[src/rtl/row_token_arbiter.sv]
// Row token arbiter: snapshots a row-hit vector on Start, then hands out one
// row index per accepted handshake (fixed or round-robin order) until empty.
module row_token_arbiter #(
  parameter int ROWS    = 16,
  parameter int RR_MODE = 0,
  localparam int ADDR_W = $clog2(ROWS),
  localparam int CNT_W  = $clog2(ROWS + 1)
) (
  input  logic              Clk,
  input  logic              Reset,
  input  logic [ROWS-1:0]   Token,
  input  logic              Start,
  input  logic              RowReady,
  output logic              RowValid,
  output logic [ADDR_W-1:0] RowAddr,
  output logic              Busy,
  output logic              Done,
  output logic [CNT_W-1:0]  HitCount
);

  typedef enum logic [1:0] {
    ST_IDLE = 2'd0,
    ST_SCAN = 2'd1,
    ST_DONE = 2'd2
  } state_e;

  state_e            state_q, state_d;
  logic [ROWS-1:0]   pending_q, pending_d;
  logic [ADDR_W-1:0] ptr_q, ptr_d;
  logic [CNT_W-1:0]  hit_cnt_q, hit_cnt_d;

  logic              first_any;
  logic [ADDR_W-1:0] first_idx;
  logic              upper_any;
  logic [ADDR_W-1:0] upper_idx;
  logic [ADDR_W-1:0] sel_idx;
  logic [ROWS-1:0]   sel_mask;
  logic              row_valid;
  logic              transfer;

  // Descending walk so the last hit written is the lowest index; the "upper"
  // search only admits rows at or beyond the round-robin pointer.
  always_comb begin
    first_any = 1'b0;
    first_idx = '0;
    upper_any = 1'b0;
    upper_idx = '0;
    for (int i = ROWS - 1; i >= 0; i--) begin
      if (pending_q[i]) begin
        first_any = 1'b1;
        first_idx = ADDR_W'(i);
        if ((RR_MODE == 0) || (ADDR_W'(i) >= ptr_q)) begin
          upper_any = 1'b1;
          upper_idx = ADDR_W'(i);
        end
      end
    end
  end

  always_comb begin
    sel_idx   = upper_any ? upper_idx : first_idx;
    sel_mask  = ROWS'(1) << sel_idx;
    row_valid = (state_q == ST_SCAN) && first_any;
    transfer  = row_valid && RowReady;
  end

  always_comb begin
    state_d   = state_q;
    pending_d = pending_q;
    ptr_d     = ptr_q;
    hit_cnt_d = hit_cnt_q;
    case (state_q)
      ST_IDLE: begin
        if (Start) begin
          pending_d = Token;
          hit_cnt_d = '0;
          state_d   = ST_SCAN;
        end
      end
      ST_SCAN: begin
        if (!first_any) begin
          state_d = ST_DONE;
        end else if (transfer) begin
          pending_d = pending_q & ~sel_mask;
          hit_cnt_d = hit_cnt_q + CNT_W'(1);
          if (RR_MODE != 0) begin
            ptr_d = (sel_idx == ADDR_W'(ROWS - 1)) ? '0 : sel_idx + ADDR_W'(1);
          end
        end
      end
      ST_DONE: begin
        state_d = ST_IDLE;
      end
      default: begin
        state_d = ST_IDLE;
      end
    endcase
  end

  always_ff @(posedge Clk or posedge Reset) begin
    if (Reset) begin
      state_q   <= ST_IDLE;
      pending_q <= '0;
      ptr_q     <= '0;
      hit_cnt_q <= '0;
    end else begin
      state_q   <= state_d;
      pending_q <= pending_d;
      ptr_q     <= ptr_d;
      hit_cnt_q <= hit_cnt_d;
    end
  end

  always_comb begin
    RowValid = row_valid;
    RowAddr  = row_valid ? sel_idx : '0;
    Busy     = (state_q == ST_SCAN) || (state_q == ST_DONE);
    Done     = (state_q == ST_DONE);
    HitCount = hit_cnt_q;
  end

endmodule
[config.mk]
export PLATFORM = asap7
export DESIGN_NAME = row_token_arbiter
export DESIGN_NICKNAME = d
export VERILOG_FILES = /design/src/rtl/row_token_arbiter.sv
export SDC_FILE = /design/constraint.sdc
export NUM_CORES = 1
export LEC_CHECK = 0
export BUFFER_PORTS_ARGS = -buffer_cell BUFx2_ASAP7_75t_R
export CORE_MARGIN = 3
export CORE_UTILIZATION = 30
export CORNER = TC
export CTS_BUF_LIST = BUFx8_ASAP7_75t_R
export CTS_CLUSTER_DIAMETER = 10
export DETAILED_ROUTE_END_ITERATION = 16
export GPL_TIMING_DRIVEN = 0
export PLACE_DENSITY = 0.52
export SYNTH_ARGS = -nofsm -noshare
export SYNTH_HDL_FRONTEND = slang
export SYNTH_SLANG_ARGS = --single-unit
[constraint.sdc]
# times in ps, capacitances in fF
create_clock -name Clk -period 320 [get_ports Clk]
set_clock_uncertainty 10 [all_clocks]
set_input_delay 32 -clock Clk [delete_from_list [all_inputs] [get_ports Clk]]
set_output_delay 32 -clock Clk [all_outputs]
set_load 0.5 [all_outputs]
Yosys cells after proc, flatten, opt, wreduce, memory -nomap -nowiden
Index checks and enable logic that the tools add are counted.
W data, S select, Z words.
{ "word_totals": {"word_cells": 64, "input_bits": 20, "out_inout_bits": 12, "ff_bits": 23} }
{ "op_classes": {"n_eq_ne": 6, "bitwise": 2, "n_reduce_logical": 7, "n_addsub": 1, "shifts": 1, "n_mux": 44} }
{ "op_table": {"columns": ["op", "count"], "rows": [
  ["$mux W4", 17],
  ["$mux W16", 3],
  ["$pmux W16 S2", 1],
  ["$and A16 B16 Y16", 1],
  ["$mux W1", 16],
  ["$not A16 Y16", 1],
  ["$shl A1 B4 Y16 const A", 1],
  ["$mux W5", 3],
  ["$pmux W5 S2", 1],
  ["$ne A2 B2 Y1 const B", 4],
  ["$add A5 B1 Y5 const B", 1],
  ["$mux W2", 2],
  ["$pmux W2 S2", 1],
  ["$reduce_and A4 Y1", 1],
  ["$eq A2 B1 Y1 const B", 1],
  ["$eq A2 B2 Y1 const B", 1],
  ["$logic_and A1 B1 Y1", 2],
  ["$logic_not A2 Y1", 1],
  ["$reduce_and A2 Y1", 1],
  ["$reduce_bool A2 Y1", 1],
  ["$logic_or A1 B1 Y1", 1]
]} }

Depth between registers and ports, before layout
{ "logic_depth": {"ltp_word": 22, "depth_mapped": 7, "depth_no_buf": 6} }

Worst setup path after synthesis
Ideal clock, no wire load.
{ "synth_path": {"kind": "register -> register", "from": "register pending_q[1]", "to": "register hit_cnt_q[4], in the netlist HitCount[4]", "period_less_slack_ps": 299.1, "path_slack_ps": 20.9, "arrival_ps": 270.5, "n_path_buf": 0, "setup_time_ps": 18.5, "path_stages_with_launch": 7, "path_cell_list": "DFFASRHQNx1 > AND4x2 > AND4x2 > OR2x6 > OR5x2 > XNOR2x1 > AND2x4"} }
{ "synth_via": {"elab_chain_len": 6} }
{ "synth_rtl": {"columns": ["item", "line", "source"], "rows": [
  ["from (decl)", "28", "logic [ROWS-1:0] pending_q, pending_d;"],
  ["from (signal assigned)", "108", "pending_q <= pending_d;"],
  ["$mux W1 * (2 in a row)", "49", "if (pending_q[i]) begin"],
  ["$logic_and A1 B1 Y1", "63", "row_valid = (state_q == ST_SCAN) && first_any;"],
  ["$logic_and A1 B1 Y1", "64", "transfer = row_valid && RowReady;"],
  ["$ne A2 B2 Y1 (no line)", null, null],
  ["$reduce_and A4 Y1 (no line) *", null, null],
  ["to (signal assigned)", "110", "hit_cnt_q <= hit_cnt_d;"],
  ["to (decl)", "30", "logic [CNT_W-1:0] hit_cnt_q, hit_cnt_d;"]
]} }
Every way passes the cells marked *; elsewhere a longest branch is shown, timed or not.
A chain may end at the register's enable or synchronous reset.

Worst setup path in the final report
{ "layout_path": {"from": "register pending_q[11]", "to": "output port RowAddr[0]"} }
{ "layout_via": {"elab_chain_len": 14} }
{ "layout_rtl": {"columns": ["item", "line", "source"], "rows": [
  ["$mux W1 (12 in a row)", "49", null],
  ["$logic_and A1 B1 Y1", "63", null],
  ["$mux W4 *", "116", "RowAddr = row_valid ? sel_idx : '0;"],
  ["to (decl)", "15", "output logic [ADDR_W-1:0] RowAddr,"]
]} }
Marked as above.

==> out/qor.yml <==
floorplanning:
  die_y_um: 15.03
  fp.coreArea_um2: 77.45
  io_pins: 32
  start_util: 0.3155
  dieWidth_um: 15.03
  rows: 32
  die_area_um2: 225.8
sta:
  setup_viol: 0
  clock.fmax_mhz: 3157
  min_period_ps: 316.8
  worst_slack_ps: 3.201
  rsz0062_at_grt: "yes"
  drv_slew: 0
  worstMarginPinSlew_ps: 207.5
  hold_slack_ps: 3.634
  hold_violations: 0
  fin_crit_sh: 0.9900
  slew_headroom: 0.3515
route:
  drt_iter0_markers: 62
  route.m3.wl_um: 308
  wl_per_cell_um: 2.024
  vias_per_cell: 6.153
  m4_length_um: 80
  vias: 2086
  drc: 0
  drt-total-wl_um: 686
  ant_nets: 0
  drt-pass1-iter-count: 4
  wirelength_m2_um: 274
cells_and_area:
  fillers: 443
  synthToLayoutAreaGrowth_pct: 39.26
  drive_gt1_frac: 0.4909
  fin_cells: 339
  finalCoreUtilization: 0.4394
  diodes: 0
  fin_area_um2: 34.03
  fin_nets: 296
outcome:
  outcome: "finished, final reports clean"
placement:
  dp_hpwl_um: 476.9
  gp_congestion: 0.5528
  port_buffers: 31
  place_inst: 293
  placed_area_um2: 29.52
  pre_cts_ws_ps: 2.263
worst_setup_path:
  r2r-start: "pending_q[1]"
  crit_type: "reg2out"
  critical_path.endpoint_type: "output port"
  required_ps: 278
  critPathLaunch: "pending_q[11]"
  crit_path_top_delay_cell: "DFFASRHQNx1"
  start_kind: "flip-flop"
  rr_worst_depth: 8
  cp_cell_sequence: "BUFx3, OA211x2, OAI21x1, AO31x2, AND2x2, BUFx3"
  rrSetupSlack_ps: 9
  crit_fanout: 4
  slowest_delay_ps: 65
  worstReg2RegEnd: "pending_q[11]"
  critPathMostFrequentCell: "BUFx3"
  arrival_ps: 275
clocking:
  numCtsBuffers: 3
  path_clk_slew_ps: 19
  cts_buffer_depth: 2
  cts_root_buf: "BUFx8"
  cts.sinks: 23
  cts_tree: "built"
  clock_latency_ps: 47
  cts_max_level: 1
yosys:
  synth_area_leaders: "DFFASRHQNx1 36%, AND3x1 5.7%, AOI211x1 5.7%"
  synth_seq_cells: 23
  syn_area_per_cell_um2: 0.1388
  synthFlopType: "DFFASRHQNx1"
  synth_top_area_frac: 0.3568
  synth_cell_types: 41
  synth.largest_area_cell: "DFFASRHQNx1"
  async_flop_share: 1.000
  seq_area_frac_synth: 0.3568
  syn_inst: 176
  syn_area_um2: 24.44
  yosys_warnings: 1
  synth_common_cells: "23 x DFFASRHQNx1, 23 x INVx1, 16 x AND3x1, 11 x AND2x2"
hold_path:
  hold_end: "pending_q[11]"
  whs_path_depth: 2
  worstHoldStart: "Token[11]"
  min_path_type: "in2reg"
grt:
  overflow: 0
  grt_pass1_wl_mm: 1.027
  grt_pass1_vias: 1904
  track_usage: 0.03529
  grt_max_degree: 24
power:
  pwr_density_cell_nw_per_um2: 23680
  vdd_drop_max_uv: 4331
  cellLeakagePower_nw: 26.23
flow_run:
  drv_cap: 0
registers in the layout, summed over array words and instances (netlist names):
register and cells:
pending_q 16, HitCount 5, state_q 2
what timing repair did:
action                                  4_1_cts  5_1_grt
endpoints found under the setup margin        5        4
pin swaps                                     8        6
resized for setup                             2        7
setup buffers                                23       15
hold buffers                                  5        0
gates cloned                                  0        0
hold endpoints to repair                      5        0
cell usage in the layout, fill, tap and decap left out, drive strengths merged, types with 2 or more instances in the layout:
master     instances
AND2              12
AND3              16
AND4               9
AO21              10
AO22               6
AO221              3
AOI211             8
BUF               83
DFFASRHQN         23
INV               24
NAND2              9
NOR2               8
OA21               5
OA211              4
OA22               2
OAI21              4
OAI22              2
OR2                6
OR3                5
OR5                2
TIEHI             23
XNOR2              2
layout make-up:
type                       count  area, µm²  share of cell area
tie                           23      1.006             0.02956
sequential                    23      8.719              0.2562
inverter                      23      1.021             0.02999
buffer                         6     0.9185             0.02699
clock buffer                   3     0.5249             0.01542
tap                           64      1.866             0.05484
timing repair buffer          74      5.978              0.1757
clock inverter                 1    0.08748            0.002571
multi-input combinational    122      13.91              0.4087
report_power, final:
| group | leakage, nW | internal, mW | switching (mW) |
|---|---|---|---|
| Sequential | 3.73 | 0.127 | 0.0280 |
| Clock | 0.819 | 0.0336 | 0.0307 |
| Combinational | 21.7 | 0.317 | 0.269 |
cell families (layout without fill, tap and decap cells):
| group | Yosys count | in the layout | share of synthesized area |
|---|---|---|---|
| xor+xnor | 3 | 3 | 0.02088 |
| other cells | 1 | 23 | 0.001790 |
| flops | 23 | 23 | 0.3568 |
| simple gates | 70 | 70 | 0.2733 |
| compound gates | 49 | 49 | 0.2655 |
| buf+inv | 30 | 107 | 0.08174 |
worst max-delay path by stage:
stage	to	slack, ps	depth (start not counted)
after CTS	RowAddr[0]	0.7	6
after detailed placement	pending_q[11]	2	6
final	RowAddr[0]	3	6
after global placement	RowAddr[1]	4	7
after floorplan	HitCount[4]	21	6
after global routing	RowAddr[0]	-3	6
critical path, delay by kind of cell, from the launching register on:
kind,cells,cell delay (ps)
AOI/OAI and AO/OA,3,93
buffers and inverters,2,44
DFF,1,65
and+or+nand+nor,1,24
per-stage QoR:
stage / power [mW] / TNS, ps
floorplan: 0.5316 / 0
global placement: 0.6190 / 0
detailed placement: 0.6181 / 0
CTS: 0.7491 / 0
global route: 0.8412 / -5.714
finish: 0.8058 / 0
routing by layer:
layer  vias up  GRT usage  share of wire
M7           -          0              0
M1         802          -              -
M4          23    0.01983           0.12
M3         109    0.06379           0.45
M6           0          0              0
M5           0    0.01016          0.032
M2        1152    0.07881           0.40
(Power assumes the default switching activity.)
